## src/rtl/fir_pkg.sv

```systemverilog
// Shared types and defaults for the FIR sequencer.
package fir_pkg;

  typedef enum logic [1:0] {
    IDLE  = 2'd0,
    CALC  = 2'd1,
    DRAIN = 2'd2,
    DONE  = 2'd3
  } fir_state_t;

  localparam int FIR_SIZE_DEFAULT = 64;

endpackage

```

## src/rtl/fir_tap_counter.sv

```systemverilog
// Tap index counter: synchronous clear, count enable, terminal-count flag at
// FIR_size-1 and wrap to 0, so the index never leaves 0..FIR_size-1.
module fir_tap_counter
  import fir_pkg::*;
#(
  parameter int FIR_size = FIR_SIZE_DEFAULT,
  parameter int ADDR_W   = $clog2(FIR_size)
) (
  input  logic              clk,
  input  logic              rst,
  input  logic              i_clear,
  input  logic              i_enable,
  output logic [ADDR_W-1:0] o_count,
  output logic              o_tc
);

  localparam logic [ADDR_W-1:0] LAST = ADDR_W'(FIR_size - 1);

  logic [ADDR_W-1:0] r_count;

  assign o_count = r_count;
  assign o_tc    = (r_count == LAST);

  // Count up while enabled; wrap explicitly at the last tap for non power-of-2 sizes.
  always_ff @(posedge clk) begin
    if (rst || i_clear) begin
      r_count <= '0;
    end else if (i_enable) begin
      r_count <= o_tc ? '0 : r_count + 1'b1;
    end
  end

endmodule

```

## src/rtl/fir_controller.sv

```systemverilog
// Sequencer for a serial multiply-accumulate FIR datapath.
// Optional feature: define FIR_CTRL_OVERRUN_EN to build the sticky overrun flag;
// otherwise overrun is tied low and no flag register exists.
//
// state | meaning
// IDLE  | waiting for first sample, datapath flushed
// CALC  | stepping tap address 0..FIR_size-1
// DRAIN | last product enters accumulator
// DONE  | result final on dout, ready for next sample
module fir_controller
  import fir_pkg::*;
#(
  parameter  int FIR_size     = FIR_SIZE_DEFAULT,
  localparam int address_size = $clog2(FIR_size)
) (
  input  logic                    clk,
  input  logic                    rst,
  input  logic                    in_valid,
  output logic                    in_ready,
  output logic                    shift,
  output logic                    flush,
  output logic                    freeze,
  output logic [address_size-1:0] address,
  output logic                    out_valid,
  output logic                    overrun
);

  fir_state_t              r_state;
  fir_state_t              w_state_next;
  logic                    w_cnt_clear;
  logic                    w_cnt_en;
  logic                    w_cnt_tc;
  logic [address_size-1:0] w_count;

  fir_tap_counter #(
    .FIR_size (FIR_size),
    .ADDR_W   (address_size)
  ) u_tap_counter (
    .clk      (clk),
    .rst      (rst),
    .i_clear  (w_cnt_clear),
    .i_enable (w_cnt_en),
    .o_count  (w_count),
    .o_tc     (w_cnt_tc)
  );

  // State register.
  always_ff @(posedge clk) begin
    if (rst) begin
      r_state <= IDLE;
    end else begin
      r_state <= w_state_next;
    end
  end

  // Next-state and output decode; rst forces the safe flushed/frozen outputs.
  always_comb begin
    w_state_next = r_state;
    w_cnt_clear  = 1'b0;
    w_cnt_en     = 1'b0;
    in_ready     = 1'b0;
    shift        = 1'b0;
    flush        = 1'b0;
    freeze       = 1'b0;
    address      = '0;
    out_valid    = 1'b0;
    if (rst) begin
      flush  = 1'b1;
      freeze = 1'b1;
    end else begin
      case (r_state)
        IDLE: begin
          in_ready = 1'b1;
          flush    = 1'b1;
          freeze   = 1'b1;
          shift    = in_valid;
          if (in_valid) begin
            w_state_next = CALC;
            w_cnt_clear  = 1'b1;
          end
        end
        CALC: begin
          address  = w_count;
          w_cnt_en = 1'b1;
          if (w_cnt_tc) begin
            w_state_next = DRAIN;
          end
        end
        DRAIN: begin
          freeze       = 1'b1;
          w_state_next = DONE;
        end
        DONE: begin
          out_valid = 1'b1;
          freeze    = 1'b1;
          in_ready  = 1'b1;
          shift     = in_valid;
          flush     = in_valid;
          if (in_valid) begin
            w_state_next = CALC;
            w_cnt_clear  = 1'b1;
          end
        end
        default: begin
          w_state_next = IDLE;
        end
      endcase
    end
  end

`ifdef FIR_CTRL_OVERRUN_EN
  logic r_overrun;

  // Sticky flag: a sample was offered while the sequencer was busy.
  always_ff @(posedge clk) begin
    if (rst) begin
      r_overrun <= 1'b0;
    end else if (in_valid && !in_ready) begin
      r_overrun <= 1'b1;
    end
  end

  assign overrun = r_overrun;
`else
  assign overrun = 1'b0;
`endif

endmodule
```

## config.mk

```make
export PLATFORM = ihp-sg13g2
export DESIGN_NAME = fir_controller
export DESIGN_NICKNAME = d
export VERILOG_FILES = /design/src/rtl/fir_pkg.sv /design/src/rtl/fir_tap_counter.sv /design/src/rtl/fir_controller.sv
export SDC_FILE = /design/constraint.sdc
export NUM_CORES = 1
export LEC_CHECK = 0
export ABC_AREA = 1
export BUFFER_PORTS_ARGS = -buffer_cell sg13g2_buf_2
export CAP_MARGIN = 5
export CELL_PAD_IN_SITES_DETAIL_PLACEMENT = 0
export CELL_PAD_IN_SITES_GLOBAL_PLACEMENT = 1
export CORE_AREA = 30 30 93 96
export CTS_BUF_LIST = sg13g2_buf_4
export CTS_CLUSTER_SIZE = 6
export DETAILED_ROUTE_END_ITERATION = 10
export DIE_AREA = 0 0 123 126
export HOLD_SLACK_MARGIN = 0.05
export PLACE_DENSITY = 0.6
export SYNTH_ARGS = -nofsm -noshare
export SYNTH_HDL_FRONTEND = slang
export SYNTH_SLANG_ARGS = --single-unit
```

## constraint.sdc

```tcl
create_clock -name clk -period 1.5 [get_ports clk]
set_input_delay 0.075 -clock clk [delete_from_list [all_inputs] [get_ports clk]]
set_output_delay 0.075 -clock clk [all_outputs]
set_load 0.03 [all_outputs]
```

==> flow_summary.json, run 1 <==
{
  "run_status": "complete, no violations",
  "slew-limit-headroom_pct": 84.2,
  "drt-total-wl_um": 1750,
  "number_of_setup_violations_in_the_final_report": 0,
  "first_global_vias": 455,
  "area.growth.synth_to_final_pct": 21.0,
  "cts.reportedPaths.clkPinSlew_ns": 0.03,
  "worst_path_max_delay_cell": "sg13g2_nand3_1",
  "grt_pass1_wl_um": 2820,
  "design.core.area_um2": 4010,
  "post_drt_via_cell_ratio": 4.88,
  "worstSkewPairLatency_ns": 0.16,
  "dr_total_vias": 429,
  "setup_tns_ns": 0,
  "clock_tree_from_tritoncts": "done",
  "antenna_found_initial": 0,
  "num_tap_cells": 0,
  "drc_errors": 0,
  "ctsHtreeMaxLevel": 1,
  "num_antenna_cells": 0,
  "synth_compound_gate_area_share_pct": 4.99,
  "post_synth_xor_area_fraction_pct": 3.19,
  "hold_slack_ns": 0.151,
  "port_buffers": 13,
  "post_cts.repair.setup_buffers": 0,
  "synth_comb_area_leader": "simple AND/OR/NAND/NOR gates",
  "yosys-top-cells-count": "sg13g2_nor2_1, sg13g2_dfrbpq_1, sg13g2_inv_1, sg13g2_nand2_1",
  "max-cap-violations": 0,
  "clk_path_buf_depth": 2,
  "final_worst_path_period_need_ns": 1.09,
  "finClkSkew_ns": 0.00204,
  "cts-resized-gates": 0,
  "arrival_ns": 1.02,
  "timing.critical_path.cells": "inv_4, nand3_1, nor2_1, buf_2",
  "critical_path.max_fanout": 8,
  "yosys.cell_types.count": 20,
  "antenna_left": 0,
  "fp.dieArea_um2": 15500,
  "cts_inserted_buffers": 3,
  "syn_area_per_cell_um2": 13.6,
  "synthesis.instances": 67,
  "ys_seq_elements": 8,
  "routed_wire_length_per_instance_um": 19.9,
  "cp_data_required_time_ns": 1.42,
  "initial_utilization_pct": 22.7,
  "synth_largest_area_cell": "sg13g2_dfrbpq_1",
  "netlist.area_leader.share_pct": 43.1,
  "crit_type": "reg2out",
  "vdd_ir_drop_max_mv": 0.877,
  "power.density_nw_per_um2": 409,
  "p_total_uw": 449,
  "critPathLaunchType": "flop",
  "netlist_area_pre_place_um2": 909,
  "synthMuxAreaShare_pct": 0,
  "root_buffer": "sg13g2_buf_4",
  "gp_congestion": 0.521,
  "critical_path_capture_point_type": "output port",
  "count_of_tritonroute_iterations_in_the_first_routing_pass": 3,
  "drv_slew": 0,
  "cts.hold.buffers_added": 0,
  "largest_net_degree_at_the_start_of_global_routing": 9,
  "cts_sinks": 8,
  "floorplan.rows": 17,
  "synth_simple_gate_area_share_pct": 36.1,
  "synth_seq_area_share_pct": 43.1,
  "fin_util_pct": 27.4,
  "worst-slew-pin-transition_ns": 0.395,
  "r2r_cells": 5,
  "chipWidth_um": 123,
  "hold-path-cell-count": 3,
  "post_dp_cell_area_um2": 1060,
  "global_route.usage.total_pct": 1.69,
  "final_worst_path_period_share_pct": 72.7,
  "synthMostInstantiatedCell": "sg13g2_nor2_1",
  "max_freq_ghz": 0.916,
  "detailedPlacementHpwl_um": 1490,
  "post_synth_main_area_contributors": "sg13g2_dfrbpq_1, sg13g2_nor2_1, sg13g2_nand2_1",
  "synthFlopType": "sg13g2_dfrbpq_1",
  "cpPeakStageDelay_ns": 0.32,
  "drt-initial-drc-count": 12,
  "final_hold_viol_count": 0,
  "leakage_uw": 0.182,
  "die-height_um": 126,
  "finish.instance_area_um2": 1100,
  "grt_setup_unrepaired": "false",
  "boundaryPins": 15,
  "globalRoute.totalOverflow": 0,
  "layout-drive-gt1-share_pct": 31.8,
  "type_of_the_worst_min_delay_path": "in2reg",
  "final_net_count": 93,
  "drv_fanout": 0,
  "synth-warning-count": 1
}
[layout by cell type, fill, tap and decap left out, drive strengths merged]
cell type and n:
tiehi 8, inv 11, nand3 3, dfrbpq 8, o21ai 2, nor3 5, xnor2 2, a21oi 3
nor2 17, nor2b 3, nand2 9, tielo 1, buf 16
[registers in the layout, summed over array words and instances (netlist names)]
| signal | flops |
|---|---|
| u_tap_counter.o_count | 6 |
| r_state | 2 |
[routing by layer]
| metal | track usage (%) | vias up | routed length [um] |
|---|---|---|---|
| Metal5 | 0 | - | 0 |
| Metal4 | 0 | 0 | 5 |
| Metal3 | 2.81 | 2 | 858 |
| Metal2 | 4.12 | 184 | 884 |
| Metal1 | - | 243 | - |
[logic make-up (layout without fill, tap and decap cells)]
logic type                after synthesis  count (layout)
other                                   2               9
AOI/OAI and AO/OA                       5               5
buffers and inverters                  13              27
and+or+nand+nor                        37              37
xor gates and xnor gates                2               2
DFF                                     8               8
[through the flow]
step | instances | setup slack [ns]
2_1_floorplan | 74 | 0.638
3_3_place_gp | 85 | 0.518
3_5_place_dp | 85 | 0.481
4_1_cts | 88 | 0.366
5_1_grt | 88 | 0.286
6_report | 88 | 0.409
[final cells by class]
class,count,area (um2)
tie,9,65.3
multi-input combinational,44,403
clock buffer,3,43.5
timing repair buffer,13,118
fill,291,2910
sequential,8,392
inverter,11,78.0
[worst paths after layout]
kind / startpoint / endpoint / slack, ns
worst max-delay path: r_state[1] / address[5] / 0.41
worst min-delay path: in_valid / r_state[0] / 0.15
worst max register to register: r_state[1] / u_tap_counter.o_count[2] / 0.51
worst min register to register: u_tap_counter.o_count[4] / u_tap_counter.o_count[4] / 0.30
[where the power goes]
group          switching (uW)  total (uW)  internal (uW)
logic                    25.7        36.7           10.9
registers                1.86         294            292
clock network            45.8         119           73.0
total                    73.5         449            376
[worst max-delay path: cells and delay by family (launching register included)]
family / cells / cell delay [ns]
flip-flops: 1 / 0.21
AND/OR/NAND/NOR: 2 / 0.46
buffers and inverters: 2 / 0.19
Note: power is estimated with default switching activity, not from simulation.
==> run 2: changes to the inputs <==
--- a/config.mk
+++ b/config.mk
@@ -5,7 +5,7 @@
 export SDC_FILE = /design/constraint.sdc
 export NUM_CORES = 1
 export LEC_CHECK = 0
-export ABC_AREA = 1
+export ABC_AREA = 0
 export BUFFER_PORTS_ARGS = -buffer_cell sg13g2_buf_2
 export CAP_MARGIN = 5
 export CELL_PAD_IN_SITES_DETAIL_PLACEMENT = 0
@@ -16,7 +16,7 @@
 export DETAILED_ROUTE_END_ITERATION = 10
 export DIE_AREA = 0 0 123 126
 export HOLD_SLACK_MARGIN = 0.05
-export PLACE_DENSITY = 0.6
+export PLACE_DENSITY = 0.59
 export SYNTH_ARGS = -nofsm -noshare
 export SYNTH_HDL_FRONTEND = slang
 export SYNTH_SLANG_ARGS = --single-unit
==> constraint.sdc (replaced) <==
create_clock -name clk -period 1.1 [get_ports clk]
set_input_delay 0.055 -clock clk [delete_from_list [all_inputs] [get_ports clk]]
set_output_delay 0.055 -clock clk [all_outputs]
set_load 0.03 [all_outputs]
==> flow_summary.json, run 2 <==
{
  "detailedPlacementHpwl_um": 1490,
  "synth-warning-count": 1,
  "post_cts.repair.setup_buffers": 0,
  "ys_seq_elements": 8,
  "cp_data_required_time_ns": 1.14,
  "routed_wire_length_per_instance_um": 20.2,
  "netlist.area_leader.share_pct": 42.9,
  "drt-total-wl_um": 1720,
  "initial_utilization_pct": 22.8,
  "port_buffers": 13,
  "post_synth_main_area_contributors": "sg13g2_dfrbpq_1, sg13g2_and2_1, sg13g2_xor2_1",
  "antenna_found_initial": 0,
  "type_of_the_worst_min_delay_path": "in2reg",
  "drt-initial-drc-count": 19,
  "antenna_left": 0,
  "cts_inserted_buffers": 3,
  "grt_setup_unrepaired": "false",
  "fp.dieArea_um2": 15500,
  "max_freq_ghz": 1.03,
  "timing.reg2reg.setup_slack_ns": 0.13,
  "die-height_um": 126,
  "final_worst_path_period_need_ns": 0.972,
  "synth_comb_area_leader": "simple AND/OR/NAND/NOR gates",
  "layout-drive-gt1-share_pct": 25.9,
  "post_synth_xor_area_fraction_pct": 11.1,
  "synthFlopType": "sg13g2_dfrbpq_1",
  "finClkSkew_ns": 0.00241,
  "cts.reportedPaths.clkPinSlew_ns": 0.04,
  "synthesis.instances": 60,
  "clk_path_buf_depth": 2,
  "hold_slack_ns": 0.0677,
  "crit-reg2reg-launch": "r_state[0]",
  "critPathLaunchType": "flop",
  "critical_path.max_fanout": 6,
  "max-cap-violations": 0,
  "synthMuxAreaShare_pct": 0,
  "largest_net_degree_at_the_start_of_global_routing": 9,
  "drc_errors": 0,
  "place_worst_setup_slack_ns": 0.159,
  "root_buffer": "sg13g2_buf_4",
  "post_drt_via_cell_ratio": 4.85,
  "arrival_ns": 1.02,
  "slew-limit-headroom_pct": 91.7,
  "largest_register_ff_count": 6,
  "synth_compound_gate_area_share_pct": 0.994,
  "num_tap_cells": 0,
  "final_worst_path_period_share_pct": 88.4,
  "netlist_area_pre_place_um2": 913,
  "num_antenna_cells": 0,
  "hold-path-cell-count": 2,
  "crit_type": "reg2reg",
  "global_route.usage.total_pct": 1.57,
  "cts.hold.buffers_added": 0,
  "ctsHtreeMaxLevel": 1,
  "cts-resized-gates": 0,
  "dr_total_vias": 412,
  "fillers": 288,
  "power.density_nw_per_um2": 541,
  "final_net_count": 90,
  "min_to": "r_state[0]",
  "synth_seq_area_share_pct": 42.9,
  "yosys-top-cells-count": "sg13g2_and2_1, sg13g2_nor2_1, sg13g2_dfrbpq_1",
  "count_of_tritonroute_iterations_in_the_first_routing_pass": 3,
  "syn_area_per_cell_um2": 15.2,
  "synth_largest_area_cell": "sg13g2_dfrbpq_1",
  "regArea_um2": 392,
  "gp_congestion": 0.468,
  "chipWidth_um": 123,
  "critical_path_capture_point_type": "flop",
  "boundaryPins": 15,
  "multi_input_area_um2": 448,
  "globalRoute.totalOverflow": 0,
  "design.core.area_um2": 4010,
  "leakage_uw": 0.182,
  "run_status": "complete, no violations",
  "vdd_ir_drop_max_mv": 2.55,
  "drv_fanout": 0,
  "cts_sinks": 8,
  "clock_tree_from_tritoncts": "done",
  "grt_pass1_wl_um": 2650,
  "critical_path.reg2reg.endpoint": "u_tap_counter.o_count[4]",
  "setup_tns_ns": 0,
  "floorplan.rows": 17,
  "finalWorstSetupSlack_ns": 0.128,
  "drv_slew": 0,
  "hold_path.startpoint": "rst",
  "area.growth.synth_to_final_pct": 23.1,
  "number_of_setup_violations_in_the_final_report": 0,
  "r2r_cells": 5,
  "worstSkewPairLatency_ns": 0.16,
  "most-common-layout-cells": "sg13g2_buf_2, sg13g2_and2_1, sg13g2_nor2_1",
  "first_global_vias": 427,
  "worst-slew-pin-transition_ns": 0.208,
  "layout.cells.most_common": "sg13g2_buf_2",
  "synth_simple_gate_area_share_pct": 37.0,
  "yosys.cell_types.count": 21,
  "final_hold_viol_count": 0
}
[run 2: changes by cell type after synthesis, moves of 3 or more]
cell / delta
sg13g2_and2_1: +9
sg13g2_nor2_1: -6
sg13g2_nand2_1: -5
sg13g2_xor2_1: +5
sg13g2_nor3_1: +4
sg13g2_a21oi_1: -3
sg13g2_inv_4: -3
[run 2: stage by stage]
step           power [uW]  area [um2]  util, %  std cells
2_1_floorplan         436         963        -         67
3_3_place_gp          451        1060     26.4         79
3_5_place_dp          451        1060     26.4         79
4_1_cts               610        1100     27.5         82
5_1_grt               626        1120     28.0         85
6_report              607        1120     28.0         85
[run 2: metal layers]
| metal | wire length [um] | GRT usage [%] | vias to the layer above |
|---|---|---|---|
| Metal4 | 0 | 0 | 0 |
| Metal1 | - | - | 235 |
| Metal2 | 1020 | 4.09 | 177 |
| Metal5 | 0 | 0 | - |
| Metal3 | 696 | 2.41 | 0 |
[run 2: worst max-delay path by stage]
stage               start                        to  slack (ns)  cells past startpoint
2_1_floorplan  r_state[0]  u_tap_counter.o_count[1]        0.16                      4
3_3_place_gp   r_state[0]  u_tap_counter.o_count[4]        0.13                      4
3_5_place_dp   r_state[0]  u_tap_counter.o_count[5]        0.16                      4
4_1_cts        r_state[0]                address[3]        0.06                      5
5_1_grt        r_state[0]  u_tap_counter.o_count[5]        0.05                      5
6_report       r_state[0]  u_tap_counter.o_count[4]        0.13                      5
[run 2: area by class of cell]
cell class,instances,share of cell area [%]
tie cells,9,5.82
clock buffers,3,3.88
multi-input cells,43,39.9
flip-flops and latches,8,34.9
repair buffers,17,13.1
inverters,5,2.42
[run 2: cell families (layout without fill, tap and decap cells)]
| kind of cell | count (synthesis) | after routing |
|---|---|---|
| AOI/OAI and AO/OA | 1 | 1 |
| xor gates and xnor gates | 7 | 7 |
| other | 2 | 9 |
| buffers and inverters | 7 | 25 |
| and+or+nand+nor | 35 | 35 |
| DFF | 8 | 8 |
[run 2: power by group]
group / switching, uW / internal, uW
logic: 30.7 / 16.3
registers: 3.43 / 398
clock network: 59.2 / 99.5
[run 2: worst max-delay path, cell delays in order (launching register included)]
cell,delay (ns)
sg13g2_dfrbpq_1,0.25
sg13g2_nand2b_2,0.12
sg13g2_buf_1,0.12
sg13g2_nor4_2,0.15
sg13g2_xor2_1,0.13
sg13g2_and2_1,0.09
==> run 3: changes to the inputs <==
--- a/config.mk
+++ b/config.mk
@@ -6,7 +6,7 @@
 export NUM_CORES = 1
 export LEC_CHECK = 0
 export ABC_AREA = 0
-export BUFFER_PORTS_ARGS = -buffer_cell sg13g2_buf_2
+export BUFFER_PORTS_ARGS = -buffer_cell sg13g2_buf_4
 export CAP_MARGIN = 5
 export CELL_PAD_IN_SITES_DETAIL_PLACEMENT = 0
 export CELL_PAD_IN_SITES_GLOBAL_PLACEMENT = 1
@@ -16,7 +16,7 @@
 export DETAILED_ROUTE_END_ITERATION = 10
 export DIE_AREA = 0 0 123 126
 export HOLD_SLACK_MARGIN = 0.05
-export PLACE_DENSITY = 0.59
+export PLACE_DENSITY = 0.51
 export SYNTH_ARGS = -nofsm -noshare
 export SYNTH_HDL_FRONTEND = slang
 export SYNTH_SLANG_ARGS = --single-unit
==> flow_summary.json, run 3 (synthesis gave the netlist of run 2 again) <==
{
  "run_status": "complete, no violations",
  "final_worst_path_period_need_ns": 0.976,
  "drv_slew": 0,
  "grt_setup_unrepaired": "false",
  "drv_fanout": 0,
  "type_of_the_worst_min_delay_path": "in2reg",
  "critical_path_capture_point_type": "flop",
  "cp_data_required_time_ns": 1.15,
  "most-common-layout-cells": "sg13g2_buf_4, sg13g2_and2_1, sg13g2_nor2_1",
  "crit_type": "reg2reg",
  "clock_tree_from_tritoncts": "done",
  "boundaryPins": 15,
  "grt_pass1_wl_um": 2740,
  "num_antenna_cells": 0,
  "largest_net_degree_at_the_start_of_global_routing": 9,
  "area.growth.synth_to_final_pct": 30.8,
  "cts-resized-gates": 0,
  "die-height_um": 126,
  "vdd_ir_drop_max_mv": 2.88,
  "design.core.area_um2": 4010,
  "clk_path_buf_depth": 2,
  "layout-drive-gt1-share_pct": 25.9,
  "hold_slack_ns": 0.0515,
  "num_tap_cells": 0,
  "dr_total_vias": 419,
  "global_route.usage.total_pct": 1.68,
  "detailedPlacementHpwl_um": 1490,
  "routed_wire_length_per_instance_um": 21.1,
  "initial_utilization_pct": 22.8,
  "drc_errors": 0,
  "max_freq_ghz": 1.02,
  "critPathLaunchType": "flop",
  "post_cts.repair.setup_buffers": 0,
  "multi_input_area_um2": 448,
  "arrival_ns": 1.02,
  "final_hold_viol_count": 0,
  "critical_path.max_fanout": 6,
  "layout.cells.most_common": "sg13g2_buf_4",
  "regArea_um2": 392,
  "fillers": 288,
  "drt-initial-drc-count": 6,
  "worstSkewPairLatency_ns": 0.16,
  "final_net_count": 90,
  "fp.dieArea_um2": 15500,
  "floorplan.rows": 17,
  "largest_register_ff_count": 6,
  "slew-limit-headroom_pct": 91.7,
  "ctsHtreeMaxLevel": 1,
  "finClkSkew_ns": 0.000270,
  "cts.hold.buffers_added": 0,
  "gp_congestion": 0.470,
  "cts_sinks": 8,
  "chipWidth_um": 123,
  "port_buffers": 13,
  "cts.reportedPaths.clkPinSlew_ns": 0.04,
  "globalRoute.totalOverflow": 0,
  "leakage_uw": 0.177,
  "first_global_vias": 442,
  "root_buffer": "sg13g2_buf_4",
  "worst-slew-pin-transition_ns": 0.209,
  "post_drt_via_cell_ratio": 4.93,
  "power.density_nw_per_um2": 519,
  "drt-total-wl_um": 1800,
  "number_of_setup_violations_in_the_final_report": 0,
  "final_worst_path_period_share_pct": 88.8,
  "antenna_found_initial": 0,
  "max-cap-violations": 0,
  "cts_inserted_buffers": 3,
  "count_of_tritonroute_iterations_in_the_first_routing_pass": 4,
  "setup_tns_ns": 0,
  "antenna_left": 0
}
-- run 3: final cells by class --
cell class | instances | area share (%)
clock buffers | 3 | 3.65
inverters | 5 | 2.28
multi-input cells | 43 | 37.5
flip-flops and latches | 8 | 32.8
tie cells | 9 | 5.47
repair buffers | 17 | 18.2
-- run 3: worst paths after layout --
path                            slack (ns)                       end  depth (start not counted)                     start
worst max-delay path                  0.12  u_tap_counter.o_count[4]                          5                r_state[0]
worst min-delay path                  0.05                r_state[0]                          2                       rst
worst max register to register        0.12  u_tap_counter.o_count[4]                          5                r_state[0]
worst min register to register        0.37  u_tap_counter.o_count[2]                          2  u_tap_counter.o_count[2]
-- run 3: power breakdown --
part	total, uW	internal [uW]	switching [uW]
Combinational	52.5	21.3	31.2
Clock	166	99.6	65.8
Sequential	401	398	3.40
Total	620	519	100
-- run 3: through the flow --
step | utilization [%] | area, um2 | setup WS, ns | total power, uW | cells
floorplan | - | 963 | 0.159 | 436 | 67
global placement | 28.1 | 1130 | 0.127 | 457 | 79
detailed placement | 28.1 | 1130 | 0.184 | 456 | 79
CTS | 29.2 | 1170 | 0.0454 | 625 | 82
global route | 29.8 | 1190 | 0.0441 | 639 | 85
finish | 29.8 | 1190 | 0.124 | 620 | 85
-- run 3: per-layer routing --
metal / GRT usage (%) / vias up / wire, um
Metal1: - / 236 / -
Metal2: 4.81 / 179 / 1120
Metal3: 2.25 / 4 / 672
Metal4: 0 / 0 / 7
Metal5: 0 / - / 0
-- run 3: worst max-delay path, cell delays in order (launching register included) --
cell             delay [ns]
sg13g2_dfrbpq_1        0.24
sg13g2_nand2b_2        0.13
sg13g2_buf_1           0.12
sg13g2_nor4_2          0.15
sg13g2_xor2_1          0.13
sg13g2_and2_1          0.09
